The PDK used here is ASAP7 with modified .lib files: the timing, capacitance and power values were changed, while the .lef, .gds and wire RC files are unchanged. All results below are for the modified .lib, and differ from what the original PDK gives.

### config.mk
export PLATFORM = asap7
export DESIGN_NAME = uart_ctrl
export DESIGN_NICKNAME = d
export VERILOG_FILES = /design/src/rtl/uart_ctrl.sv
export SDC_FILE = /design/constraint.sdc
export NUM_CORES = 1
export LEC_CHECK = 0
export BUFFER_PORTS_ARGS = -buffer_cell BUFx2_ASAP7_75t_R
export CAP_MARGIN = 20
export CELL_PAD_IN_SITES_DETAIL_PLACEMENT = 0
export CELL_PAD_IN_SITES_GLOBAL_PLACEMENT = 1
export CORE_ASPECT_RATIO = 0.6
export CORE_MARGIN = 1
export CORE_UTILIZATION = 40
export CORNER = WC
export CTS_BUF_LIST = BUFx4_ASAP7_75t_R
export CTS_CLUSTER_DIAMETER = 40
export DETAILED_ROUTE_END_ITERATION = 8
export GPL_TIMING_DRIVEN = 0
export HOLD_SLACK_MARGIN = 3.0
export PLACE_DENSITY_LB_ADDON = 0.1
export RECOVER_POWER = 50
export SLEW_MARGIN = 20
export SYNTH_ARGS = -nofsm -noshare
export SYNTH_HDL_FRONTEND = slang
export SYNTH_SLANG_ARGS = --single-unit
export WC_NLDM_LIB_FILES = /design/modified/asap7sc7p5t_AO_RVT_SS_nldm_211120.lib /design/modified/asap7sc7p5t_INVBUF_RVT_SS_nldm_220122.lib /design/modified/asap7sc7p5t_OA_RVT_SS_nldm_211120.lib /design/modified/asap7sc7p5t_SIMPLE_RVT_SS_nldm_211120.lib /design/modified/asap7sc7p5t_SEQ_RVT_SS_nldm_220123.lib
### constraint.sdc
# times in ps, capacitances in fF
create_clock -name clk -period 950 [get_ports clk]
set_clock_uncertainty 15 [all_clocks]
set_input_delay 190 -clock clk [delete_from_list [all_inputs] [get_ports clk]]
set_output_delay 190 -clock clk [all_outputs]
set_load 5 [all_outputs]
### src/rtl/uart_ctrl.sv
// uart_ctrl: bus-master sequencer for the memory-mapped UART core.
//
// Polls the UART status register and drains received bytes into a small RX
// FIFO presented as a valid/ready stream. Shares the single UART transmitter
// between two byte requesters using round-robin arbitration.
//
// Ports:
//   clk, reset_n            clock, asynchronous active-low reset
//   tx0_* / tx1_*           requester byte streams (data, valid in; ready pulse out)
//   rx_data/rx_valid/rx_level  head, non-empty flag and occupancy of the RX FIFO
//   rx_ready                consumer pops the head when rx_valid & rx_ready
//   uart_addr/din/lane/wr/valid  UART register access (addr bit 2: 1 = status)
//   uart_dout               UART registered read data, valid one cycle after addr
//   last_grant              index of the most recently granted TX requester
module uart_ctrl #(
    parameter int RX_DEPTH = 4,
    parameter int SETTLE   = 2
) (
    input  logic                      clk,
    input  logic                      reset_n,
    input  logic [7:0]                tx0_data,
    input  logic                      tx0_valid,
    output logic                      tx0_ready,
    input  logic [7:0]                tx1_data,
    input  logic                      tx1_valid,
    output logic                      tx1_ready,
    output logic [7:0]                rx_data,
    output logic                      rx_valid,
    input  logic                      rx_ready,
    output logic [$clog2(RX_DEPTH):0] rx_level,
    output logic [2:0]                uart_addr,
    output logic [31:0]               uart_din,
    input  logic [31:0]               uart_dout,
    output logic [3:0]                uart_lane,
    output logic                      uart_wr,
    output logic                      uart_valid,
    output logic                      last_grant
);

    localparam int PW = $clog2(RX_DEPTH);
    localparam int LW = PW + 1;
    localparam int CW = (SETTLE > 1) ? $clog2(SETTLE) : 1;

    typedef enum logic [2:0] {
        S_POLL,
        S_POLL_WAIT,
        S_RD,
        S_RD_WAIT,
        S_WR,
        S_SETTLE
    } state_t;

    state_t state, next_state;

    logic [7:0]    mem [RX_DEPTH];
    logic [PW-1:0] wr_ptr, rd_ptr;
    logic [LW-1:0] count;
    logic          fifo_full, push, pop;
    logic          tx_idle, rx_avail;
    logic          grant;
    logic [CW-1:0] settle_cnt;
    logic          unused_dout;

    assign tx_idle     = uart_dout[14];
    assign rx_avail    = uart_dout[8];
    assign unused_dout = ^{uart_dout[31:15], uart_dout[13:9]};

    assign fifo_full = (count == LW'(RX_DEPTH));
    // The UART is never read while the FIFO is full, so the guard only
    // protects against an impossible overflow.
    assign push      = (state == S_RD_WAIT) && !fifo_full;
    assign pop       = rx_valid && rx_ready;

    assign rx_valid = (count != '0);
    assign rx_level = count;
    assign rx_data  = mem[rd_ptr];

    // Round-robin: with both requesters pending, the one not granted last wins.
    always_comb begin
        if (tx0_valid && tx1_valid) begin
            grant = ~last_grant;
        end else begin
            grant = ~tx0_valid;
        end
    end

    always_ff @(posedge clk or negedge reset_n) begin
        if (!reset_n) begin
            state <= S_POLL;
        end else begin
            state <= next_state;
        end
    end

    always_comb begin
        next_state = state;
        case (state)
            S_POLL:      next_state = S_POLL_WAIT;
            S_POLL_WAIT: begin
                if (rx_avail && !fifo_full) begin
                    next_state = S_RD;
                end else if (tx_idle && (tx0_valid || tx1_valid)) begin
                    next_state = S_WR;
                end else begin
                    next_state = S_POLL;
                end
            end
            S_RD:        next_state = S_RD_WAIT;
            S_RD_WAIT:   next_state = S_POLL;
            S_WR:        next_state = (SETTLE == 0) ? S_POLL : S_SETTLE;
            S_SETTLE: begin
                if (settle_cnt == CW'(SETTLE - 1)) begin
                    next_state = S_POLL;
                end
            end
            default:     next_state = S_POLL;
        endcase
    end

    always_ff @(posedge clk or negedge reset_n) begin
        if (!reset_n) begin
            settle_cnt <= '0;
        end else if (state == S_SETTLE) begin
            settle_cnt <= settle_cnt + CW'(1);
        end else begin
            settle_cnt <= '0;
        end
    end

    // Bus outputs are registered from the next state so that they line up
    // with the state the controller is actually in.
    always_ff @(posedge clk or negedge reset_n) begin
        if (!reset_n) begin
            uart_addr  <= 3'b100;
            uart_din   <= '0;
            uart_lane  <= 4'b0001;
            uart_wr    <= 1'b0;
            uart_valid <= 1'b0;
            tx0_ready  <= 1'b0;
            tx1_ready  <= 1'b0;
            last_grant <= 1'b1;
        end else begin
            uart_addr  <= (next_state == S_POLL || next_state == S_POLL_WAIT) ? 3'b100 : 3'b000;
            uart_lane  <= 4'b0001;
            uart_wr    <= (next_state == S_WR);
            uart_valid <= (next_state == S_RD) || (next_state == S_WR);
            tx0_ready  <= (next_state == S_WR) && !grant;
            tx1_ready  <= (next_state == S_WR) && grant;
            if (next_state == S_WR) begin
                uart_din   <= {24'd0, grant ? tx1_data : tx0_data};
                last_grant <= grant;
            end
        end
    end

    always_ff @(posedge clk or negedge reset_n) begin
        if (!reset_n) begin
            wr_ptr <= '0;
            rd_ptr <= '0;
            count  <= '0;
        end else begin
            if (push) begin
                wr_ptr <= wr_ptr + PW'(1);
            end
            if (pop) begin
                rd_ptr <= rd_ptr + PW'(1);
            end
            case ({push, pop})
                2'b10:   count <= count + LW'(1);
                2'b01:   count <= count - LW'(1);
                default: count <= count;
            endcase
        end
    end

    // Storage carries no reset; reset discards contents by clearing pointers.
    always_ff @(posedge clk) begin
        if (push) begin
            mem[wr_ptr] <= uart_dout[7:0];
        end
    end

endmodule

### asap7_excerpts/config.mk
# Excerpt of asap7/config.mk
# The design's config.mk overrides what is set with ?=.
export DONT_USE_CELLS          = *x1p*_ASAP7* *xp*_ASAP7*
export DONT_USE_CELLS          += SDF* ICG*
export IO_PLACER_H             ?= M4
export IO_PLACER_V             ?= M5
export MIN_ROUTING_LAYER       ?= M2
export MIN_CLK_ROUTING_LAYER   ?= M4
export MAX_ROUTING_LAYER       ?= M7
### asap7_excerpts/tech.lef
# Excerpt of asap7/lef/asap7_tech_1x_201209.lef
LAYER M2
  TYPE ROUTING ;
  DIRECTION HORIZONTAL ;
  WIDTH 0.018 ;
  PITCH 0.045 0.036 ;
END M2
LAYER M3
  TYPE ROUTING ;
  DIRECTION VERTICAL ;
  PITCH 0.036 ;
  WIDTH 0.018 ;
END M3
LAYER M4
  TYPE ROUTING ;
  DIRECTION HORIZONTAL ;
  PITCH 0.048 ;
  WIDTH 0.024 ;
END M4
LAYER M5
  TYPE ROUTING ;
  DIRECTION VERTICAL ;
  PITCH 0.048 ;
  WIDTH 0.024 ;
END M5
LAYER M6
  TYPE ROUTING ;
  DIRECTION HORIZONTAL ;
  PITCH 0.064 ;
  WIDTH 0.032 ;
END M6
LAYER M7
  TYPE ROUTING ;
  DIRECTION VERTICAL ;
  PITCH 0.064 ;
  WIDTH 0.032 ;
  TYPE ROUTING ;
  DIRECTION VERTICAL ;
END M7
# Excerpt of asap7/lef/asap7sc7p5t_28_R_1x_220121a.lef
SITE asap7sc7p5t
  CLASS CORE ;
  SIZE 0.054 BY 0.270 ;
END asap7sc7p5t
### asap7_excerpts/setRC.tcl
# Excerpt of asap7/setRC.tcl
# kohm/um and fF/um, for estimates until the routed wires are extracted.
set_layer_rc -layer M2 -resistance 4.62311E-02 -capacitance 1.84542E-01
set_layer_rc -layer M3 -resistance 3.63251E-02 -capacitance 1.53955E-01
set_layer_rc -layer M4 -resistance 2.03083E-02 -capacitance 1.89434E-01
set_layer_rc -layer M5 -resistance 1.93005E-02 -capacitance 1.71593E-01
set_layer_rc -layer M6 -resistance 1.18619E-02 -capacitance 1.76146E-01
set_layer_rc -layer M7 -resistance 1.25311E-02 -capacitance 1.47030E-01
set_wire_rc -signal -resistance 3.23151E-02 -capacitance 1.73323E-01
set_wire_rc -clock -resistance 5.13971E-02 -capacitance 1.44549E-01
### asap7_excerpts/modified/cells.lib
/* modified .lib: these are not the original PDK's values */
/* An excerpt, not the whole library; the values are the modified ones that the flow read. It holds,
   for a selection of cell families, the type with the most instances after synthesis. Some cells of
   the worst setup path after synthesis are included. Delay tables are given for some arcs of that
   path, cut to the rows and columns near its slews and loads. Of an arc's conditions, only those
   that set its delay on the path are kept. The other tables are samples, cut to their first index
   points. All files have the units and conditions of the first. Everything else is left out. */
/* /design/modified/asap7sc7p5t_AO_RVT_SS_nldm_211120.lib (modified) */
library (asap7sc7p5t_AO_RVT_SS_nldm_211120) {
  delay_model : table_lookup;
  capacitive_load_unit (1,ff);
  leakage_power_unit : "1pW";
  time_unit : "1ps";
  voltage_unit : "1V";
  nom_voltage : 0.63;
  lu_table_template (delay_template_7x7_x1) {
    variable_1 : input_net_transition;
    variable_2 : total_output_net_capacitance;
  }
  cell (AO21x1_ASAP7_75t_R) {
    area : 0.08748;
    leakage_power () {
      value : 1818.95;
    }
    pin (Y) {
      direction : output;
      function : "(A1 * A2) + (B)";
      max_capacitance : 46.08;
      timing () {
        related_pin : "B";
        timing_sense : positive_unate;
        timing_type : combinational;
        when : "(!A1 * A2)";
        cell_fall (delay_template_7x7_x1) {
          index_1 ("10, 20, 40");
          index_2 ("1.44, 2.88, 5.76");
          values ( \
            "34.5756, 41.954, 55.4318", \
            "36.7664, 44.1449, 57.6242", \
            "41.1459, 48.5479, 62.0404" \
          );
        }
      }
    }
    pin (A1) {
      direction : input;
      capacitance : 0.550521;
    }
    pin (A2) {
      direction : input;
      capacitance : 0.56523;
    }
    pin (B) {
      direction : input;
      capacitance : 0.566181;
    }
  }
}
/* /design/modified/asap7sc7p5t_INVBUF_RVT_SS_nldm_220122.lib (modified) */
library (asap7sc7p5t_INVBUF_RVT_SS_nldm_211120) {
  lu_table_template (delay_template_7x7_x1) {
    variable_1 : input_net_transition;
    variable_2 : total_output_net_capacitance;
  }
  power_lut_template (power_template_7x7_x1) {
    variable_1 : input_transition_time;
    variable_2 : total_output_net_capacitance;
  }
  cell (BUFx2_ASAP7_75t_R) {
    area : 0.0729;
    leakage_power () {
      value : 2206.5;
    }
    pin (Y) {
      direction : output;
      function : "A";
      max_capacitance : 92.16;
      timing () {
        related_pin : "A";
        timing_sense : positive_unate;
        timing_type : combinational;
        cell_rise (delay_template_7x7_x1) {
          index_1 ("40, 80");
          index_2 ("5.76, 11.52");
          values ( \
            "64.0763, 87.1479", \
            "77.0558, 100.29" \
          );
        }
      }
      internal_power () {
        related_pin : "A";
        rise_power (power_template_7x7_x1) {
          index_1 ("5, 10");
          index_2 ("1.44, 2.88, 5.76");
          values ( \
            "0.117763, 0.123127, 0.127325", \
            "0.116135, 0.121319, 0.125562" \
          );
        }
      }
    }
    pin (A) {
      direction : input;
      capacitance : 0.47611;
    }
  }
  cell (INVx1_ASAP7_75t_R) {
    area : 0.04374;
    leakage_power () {
      value : 763.731;
    }
    pin (Y) {
      direction : output;
      function : "!A";
      max_capacitance : 46.08;
      timing () {
        related_pin : "A";
        timing_sense : negative_unate;
        timing_type : combinational;
        cell_rise (delay_template_7x7_x1) {
          index_1 ("5, 10");
          index_2 ("0.72, 1.44");
          values ( \
            "8.04818, 11.8449", \
            "9.48146, 13.3043" \
          );
        }
      }
    }
    pin (A) {
      direction : input;
      capacitance : 0.64243;
    }
  }
}
/* /design/modified/asap7sc7p5t_OA_RVT_SS_nldm_211120.lib (modified) */
library (asap7sc7p5t_OA_RVT_SS_nldm_211120) {
  lu_table_template (delay_template_7x7_x1) {
    variable_1 : input_net_transition;
    variable_2 : total_output_net_capacitance;
  }
  power_lut_template (power_template_7x7_x1) {
    variable_1 : input_transition_time;
    variable_2 : total_output_net_capacitance;
  }
  cell (OA211x2_ASAP7_75t_R) {
    area : 0.11664;
    pin (Y) {
      direction : output;
      function : "(A1 * B * C) + (A2 * B * C)";
      max_capacitance : 92.16;
      timing () {
        related_pin : "B";
        timing_sense : positive_unate;
        timing_type : combinational;
        when : "(A1 * A2 * C)";
        cell_fall (delay_template_7x7_x1) {
          index_1 ("10, 20");
          index_2 ("1.44, 2.88, 5.76");
          values ( \
            "58.1747, 64.8358, 75.3027", \
            "61.6015, 68.2598, 78.7105" \
          );
        }
      }
    }
    pin (A1) {
      direction : input;
      capacitance : 0.49777;
    }
    pin (A2) {
      direction : input;
      capacitance : 0.529543;
    }
    pin (B) {
      direction : input;
      capacitance : 0.401436;
    }
    pin (C) {
      direction : input;
      capacitance : 0.412672;
    }
  }
  cell (OA21x2_ASAP7_75t_R) {
    area : 0.10206;
    leakage_power () {
      value : 2370.9;
    }
    pin (Y) {
      direction : output;
      function : "(A1 * B) + (A2 * B)";
      max_capacitance : 92.16;
      internal_power () {
        related_pin : "B";
        when : "(!A1 * A2)";
        rise_power (power_template_7x7_x1) {
          index_1 ("5, 10, 20");
          index_2 ("1.44, 2.88");
          values ( \
            "0.0853455, 0.0890946", \
            "0.0841514, 0.0877684", \
            "0.0821345, 0.08541" \
          );
        }
      }
    }
    pin (A1) {
      direction : input;
      capacitance : 0.564306;
    }
    pin (A2) {
      direction : input;
      capacitance : 0.597216;
    }
    pin (B) {
      direction : input;
      capacitance : 0.584769;
    }
  }
}
/* /design/modified/asap7sc7p5t_SIMPLE_RVT_SS_nldm_211120.lib (modified) */
library (asap7sc7p5t_SIMPLE_RVT_SS_nldm_211120) {
  lu_table_template (delay_template_7x7_x1) {
    variable_1 : input_net_transition;
    variable_2 : total_output_net_capacitance;
  }
  cell (AND2x2_ASAP7_75t_R) {
    area : 0.08748;
    leakage_power () {
      value : 2936;
    }
    pin (Y) {
      direction : output;
      function : "(A * B)";
      max_capacitance : 92.16;
      timing () {
        related_pin : "A";
        timing_sense : positive_unate;
        timing_type : combinational;
        cell_rise (delay_template_7x7_x1) {
          index_1 ("5, 10");
          index_2 ("1.44, 2.88, 5.76");
          values ( \
            "30.0315, 36.0531, 46.6591", \
            "31.5449, 37.5635, 48.1769" \
          );
        }
      }
    }
    pin (A) {
      direction : input;
      capacitance : 0.460921;
    }
    pin (B) {
      direction : input;
      capacitance : 0.5051;
    }
  }
  cell (NAND2x1_ASAP7_75t_R) {
    area : 0.08748;
    leakage_power () {
      value : 1213.68;
    }
    pin (Y) {
      direction : output;
      function : "(!A) + (!B)";
      max_capacitance : 46.08;
      timing () {
        related_pin : "A";
        timing_sense : negative_unate;
        timing_type : combinational;
        cell_fall (delay_template_7x7_x1) {
          index_1 ("40, 80, 160");
          index_2 ("0.72, 1.44");
          values ( \
            "17.5932, 21.5323", \
            "22.3927, 27.5961", \
            "27.7147, 35.172" \
          );
        }
      }
    }
    pin (A) {
      direction : input;
      capacitance : 0.684425;
    }
    pin (B) {
      direction : input;
      capacitance : 0.684089;
    }
  }
  cell (NOR2x1_ASAP7_75t_R) {
    area : 0.08748;
    leakage_power () {
      value : 2231.67;
    }
    pin (Y) {
      direction : output;
      function : "(!A * !B)";
      max_capacitance : 46.08;
      timing () {
        related_pin : "A";
        timing_sense : negative_unate;
        timing_type : combinational;
        cell_rise (delay_template_7x7_x1) {
          index_1 ("5, 10, 20");
          index_2 ("0.72, 1.44");
          values ( \
            "11.2952, 15.0618", \
            "12.6172, 16.4117", \
            "14.9058, 18.7287" \
          );
        }
      }
    }
    pin (A) {
      direction : input;
      capacitance : 0.723958;
    }
    pin (B) {
      direction : input;
      capacitance : 0.735854;
    }
  }
  cell (OR4x1_ASAP7_75t_R) {
    area : 0.10206;
    leakage_power () {
      value : 1601.07;
    }
    pin (Y) {
      direction : output;
      function : "(A) + (B) + (C) + (D)";
      max_capacitance : 46.08;
      timing () {
        related_pin : "A";
        timing_sense : positive_unate;
        timing_type : combinational;
        cell_rise (delay_template_7x7_x1) {
          index_1 ("5, 10");
          index_2 ("0.72, 1.44, 2.88");
          values ( \
            "18.7532, 23.5004, 32.5949", \
            "20.5762, 25.3243, 34.4684" \
          );
        }
      }
    }
    pin (A) {
      direction : input;
      capacitance : 0.526289;
    }
    pin (B) {
      direction : input;
      capacitance : 0.484386;
    }
    pin (C) {
      direction : input;
      capacitance : 0.48056;
    }
    pin (D) {
      direction : input;
      capacitance : 0.498699;
    }
  }
  cell (TIEHIx1_ASAP7_75t_R) {
    area : 0.04374;
    leakage_power () {
      value : 1.10595;
    }
    pin (H) {
      direction : output;
      function : "1";
    }
  }
  cell (XNOR2x2_ASAP7_75t_R) {
    area : 0.16038;
    leakage_power () {
      value : 5575.93;
    }
    pin (Y) {
      direction : output;
      function : "(A * B) + (!A * !B)";
      max_capacitance : 92.16;
      timing () {
        related_pin : "A";
        timing_sense : positive_unate;
        timing_type : combinational;
        when : "B";
        cell_rise (delay_template_7x7_x1) {
          index_1 ("5, 10");
          index_2 ("1.44, 2.88, 5.76");
          values ( \
            "31.9036, 37.7915, 47.9646", \
            "33.2277, 39.1176, 49.2917" \
          );
        }
      }
    }
    pin (A) {
      direction : input;
      capacitance : 0.667621;
    }
    pin (B) {
      direction : input;
      capacitance : 0.635505;
    }
  }
}
/* /design/modified/asap7sc7p5t_SEQ_RVT_SS_nldm_220123.lib (modified) */
library (asap7sc7p5t_SEQ_RVT_SS_nldm_220123) {
  lu_table_template (delay_template_7x7) {
    variable_1 : input_net_transition;
    variable_2 : total_output_net_capacitance;
  }
  power_lut_template (passive_power_template_7x1) {
    variable_1 : input_transition_time;
  }
  cell (DFFASRHQNx1_ASAP7_75t_R) {
    area : 0.37908;
    pin (QN) {
      direction : output;
      function : "IQN";
      max_capacitance : 46.08;
      timing () {
        related_pin : "CLK";
        timing_sense : non_unate;
        timing_type : rising_edge;
        cell_rise (delay_template_7x7) {
          index_1 ("5, 10");
          index_2 ("2.88, 5.76, 11.52");
          values ( \
            "99.9351, 122.919, 162.876", \
            "101.844, 124.827, 164.787" \
          );
        }
      }
    }
    pin (CLK) {
      direction : input;
      capacitance : 0.455681;
    }
    pin (D) {
      direction : input;
      capacitance : 0.554202;
    }
    pin (RESETN) {
      direction : input;
      capacitance : 0.739226;
    }
    pin (SETN) {
      direction : input;
      capacitance : 1.07773;
    }
    ff (IQN,IQNN) {
      clear : "!SETN";
      clocked_on : "CLK";
      next_state : "!D";
      preset : "!RESETN";
    }
  }
  cell (DFFHQNx1_ASAP7_75t_R) {
    area : 0.2916;
    leakage_power () {
      value : 4942.74;
    }
    pin (QN) {
      direction : output;
      function : "IQN";
      max_capacitance : 46.08;
    }
    pin (CLK) {
      direction : input;
      capacitance : 0.46897;
      internal_power () {
        when : "(!D * !QN)";
        fall_power (passive_power_template_7x1) {
          index_1 ("5, 10, 20");
          values ( \
            "0.315911, 0.314439, 0.311571" \
          );
        }
      }
    }
    pin (D) {
      direction : input;
      capacitance : 0.550962;
    }
    ff (IQN,IQNN) {
      clocked_on : "CLK";
      next_state : "!D";
    }
  }
}
The following results are with the modified .lib, not the original.
The excerpt's cells in the synthesized netlist
Instances and area
  INVx1: number 55, total area 2.406 sq um
  OA21x2: number 45, total area 4.593 sq um
  BUFx2: number 38, total area 2.770 sq um
  DFFHQNx1: number 32, total area 9.331 sq um
  DFFASRHQNx1: number 25, total area 9.477 sq um
  OR4x1: number 25, total area 2.552 sq um
  AO21x1: number 20, total area 1.750 sq um
  NAND2x1: number 13, total area 1.137 sq um
  OA211x2: number 12, total area 1.400 sq um
  NOR2x1: number 11, total area 0.962 sq um
  AND2x2: number 8, total area 0.700 sq um
  XNOR2x2: number 4, total area 0.642 sq um
  TIEHIx1: number 1, total area 0.044 sq um
  other types (22): number 71, total area 8.821 sq um
  all cells: number 360, total area 46.583 sq um

Slew, load and delay along the worst setup path after synthesis
Ideal clock, no wire load.
Launch
  kind: flip-flop to output port
  clock arrival at the launching flip-flop: 0.0 ps
Arcs
  DFFASRHQNx1: pins CLK -> QN, edge in and out rise -> rise, input transition 0.0 ps, fanout 6, load capacitance 3.48 fF, cell delay 102.8 ps
  BUFx2: pins A -> Y, edge in and out rise -> rise, input transition 72.4 ps, fanout 10, load capacitance 5.93 fF, cell delay 75.3 ps
  NAND2x1: pins A -> Y, edge in and out rise -> fall, input transition 60.2 ps, fanout 1, load capacitance 0.40 fF, cell delay 18.0 ps
  OA211x2: pins B -> Y, edge in and out fall -> fall, input transition 15.4 ps, fanout 1, load capacitance 0.57 fF, cell delay 56.0 ps
  AO21x1: pins B -> Y, edge in and out fall -> fall, input transition 21.4 ps, fanout 1, load capacitance 5.00 fF, cell delay 54.4 ps
At the end point
  arrival time: 306.4 ps
  data required time: 745.0 ps
  slack: 438.6 ps

The following results are with the modified .lib, not the original.
==> flow_summary.ini <==
[routing]
routedWlPerCell_microns = 1.81
dr.pass1.iters = 3
drcViolationCount = 0
drt-vias-per-instance = 6.39
vias = 3484
drt-initial-drc-count = 47
finalWirelength_microns = 989
final_antenna_net_count = 0

[yosys]
synth_top_area_cell = DFFASRHQNx1
yosysWarnings = 1
yosys-top-cells-count = INVx1, OA21x2, BUFx2, DFFHQNx1
ys_ff_latch = 57
avgSynthCellArea_sq_um = 0.129
synthArstFlopShare_pct = 43.9
syn_inst = 360
synthFlopType = DFFHQNx1
ys_types = 35
post_synth_main_area_contributors = DFFASRHQNx1, DFFHQNx1, OA21x2
synth_most_common_cell = INVx1
yosysSeqAreaShare_pct = 40.4
synth-simple-area-share_pct = 20.2
syn-cell-area_sq_um = 46.6
synthAdderAreaFrac_pct = 0
yosys.area.top_type_share_pct = 20.3
synth_comb_area_leader = compound AO/OA/AOI/OAI gates
synthXorXnorAreaFrac_pct = 2.07
synth_compound_area_share_pct = 21.6

[critical_path]
crit_path_start_kind = flop
path_class = reg -> out
required_ps = 745
end_kind = output port
worstPathArrival_ps = 497
path_max_fanout = 10

[cts]
h-tree-depth = 3
ctsRootBufferMaster = BUFx4
clk_path_buf_depth = 2
post_cts_resize_count = 0
clk_pin_slew_ps = 38
numCtsBuffers = 9
postCtsSetupBuffers = 0
cts_tree = built
cts_num_sinks = 57
cts_hold_buf = 0
clock_latency_ps = 112

[floorplanning]
die_h_microns = 10.4
pin_count = 109
die-area_sq_um = 165
rows = 30
core_sq_um = 112
start_util_pct = 41.4
die_x_microns = 15.9

[timing]
rsz0062_at_grt = false
tightestPinTransition_ps = 230
max_freq_ghz = 1.43
slew_headroom_pct = 28.1
fin_setup_tns_ps = 0
finalSetupViolCount = 0
setup_ws_ps = 248
maxSlewViolCount = 0
post-route-period-util_pct = 73.9
fin_crit_ps = 702
finalHoldViolCount = 0

[layout]
fin_nets = 533
syn_to_final_growth_pct = 18.7
drive_above_1_share_pct = 43.5
n_antenna_cell = 0

[hold_path]
hold_class = reg -> reg

[pwr]
power_leakage_nw = 785
power.density_mw_per_mm2 = 5280
vdd_drop_max_mv = 1.12

[global_route]
grt_pass1_wl_microns = 1530
m4_usage_pct = 3.50
overflow = 0
grt_max_degree = 26
grt_pass1_vias = 3186
grt_use_m2_pct = 19.6
m3_usage_pct = 11.2
gr-usage-all-layers_pct = 7.46
grt_busiest_layer = M2

[placement]
dp_slack_ps = 378
gp_congestion = 0.546
io_buffers = 56
dp_hpwl_microns = 765

[status]
status = completed

[run]
drv_cap = 0
[through the flow]
step | total power, W | cell area, sq um | std cells | hold WS (ps) | utilization (%)
global placement | 0.000261 | 54.7 | 529 | 86.8 | 48.7
CTS | 0.000297 | 56.1 | 545 | 88.3 | 49.9
detailed placement | 0.000263 | 54.7 | 529 | 87.4 | 48.7
finish | 0.000292 | 55.3 | 545 | 88.1 | 49.2
global route | 0.000306 | 55.3 | 545 | 89.7 | 49.2
floorplan | 0.000229 | 48.9 | 413 | 85.6 | -
[worst max-delay path, cell delays in order, from the launching register on]
cell         delay, ps
DFFASRHQNx1         89
BUFx2               70
INVx1               54
OA211x2             80
AO21x1              35
BUFx2               54
[layout by cell type, fill, tap and decap left out, types with 4 or more instances in the layout]
| master | synthesis | routed |
|---|---|---|
| OR3x1 | 11 | 11 |
| XNOR2x2 | 4 | 4 |
| DFFASRHQNx1 | 25 | 25 |
| AOI21x1 | 8 | 8 |
| OA211x2 | 12 | 12 |
| OR4x2 | 10 | 10 |
| BUFx4 | 0 | 10 |
| AO21x1 | 20 | 20 |
| NAND2x1 | 13 | 14 |
| INVx2 | 1 | 7 |
| BUFx2 | 38 | 100 |
| TIELOx1 | 1 | 29 |
| INVx1 | 55 | 55 |
| BUFx6f | 7 | 5 |
| DFFHQNx1 | 32 | 32 |
| OAI21x1 | 9 | 9 |
| OA21x2 | 45 | 45 |
| AND2x2 | 8 | 8 |
| OR4x1 | 25 | 25 |
| TIEHIx1 | 1 | 26 |
| NOR2x1 | 11 | 12 |
[path summary, 6_finish.rpt]
| kind | startpoint | endpoint | slack [ps] | depth (start not counted) |
|---|---|---|---|---|
| min | mem[3][7] | mem[3][7] | 88 | 2 |
| min in group asynchronous | reset_n | uart_din[2] | 100 | 1 |
| max | rd_ptr[0] | rx_data[0] | 248 | 5 |
| max reg2reg | state[2] | tx1_ready | 427 | 6 |
| min reg2reg | mem[3][7] | mem[3][7] | 88 | 2 |
| max in group asynchronous | reset_n | uart_addr[2] | 705 | 1 |
[where the power goes]
group	leakage [nW]	internal, W	switching [W]
sequential	253	0.0000716	0.0000155
combinational	509	0.0000685	0.000101
clock	23.9	0.0000135	0.0000209
[layer usage]
metal  part of all wire [%]  wire [microns]
M7                        0               0
M6                        0               0
M5                      5.4              53
M4                       10              99
M3                       38             372
M2                       47             462
[flip-flops by register name, indices dropped and copies added, names as in the netlist, 2 cells and up]
register,cells
rd_ptr,2
state,3
rx_level,3
uart_din,8
mem,32
wr_ptr,2
[area by class of cell]
| type | instances | area (sq um) |
|---|---|---|
| multi-input combinational | 193 | 20.2 |
| tie | 55 | 2.41 |
| tap | 60 | 1.75 |
| inverter | 57 | 2.55 |
| clock inverter | 6 | 0.350 |
| timing repair buffer | 56 | 4.08 |
| buffer | 51 | 4.14 |
| clock buffer | 10 | 1.02 |
| sequential | 57 | 18.8 |
| fill | 639 | 57.1 |
[cells by family after synthesis]
| kind of cell | after synthesis |
|---|---|
| and+or+nand+nor | 91 |
| AOI/OAI and AO/OA | 96 |
| DFF | 57 |
| other | 2 |
| buffers and inverters | 108 |
| xor gates and xnor gates | 6 |
(Power assumes the default switching activity.)
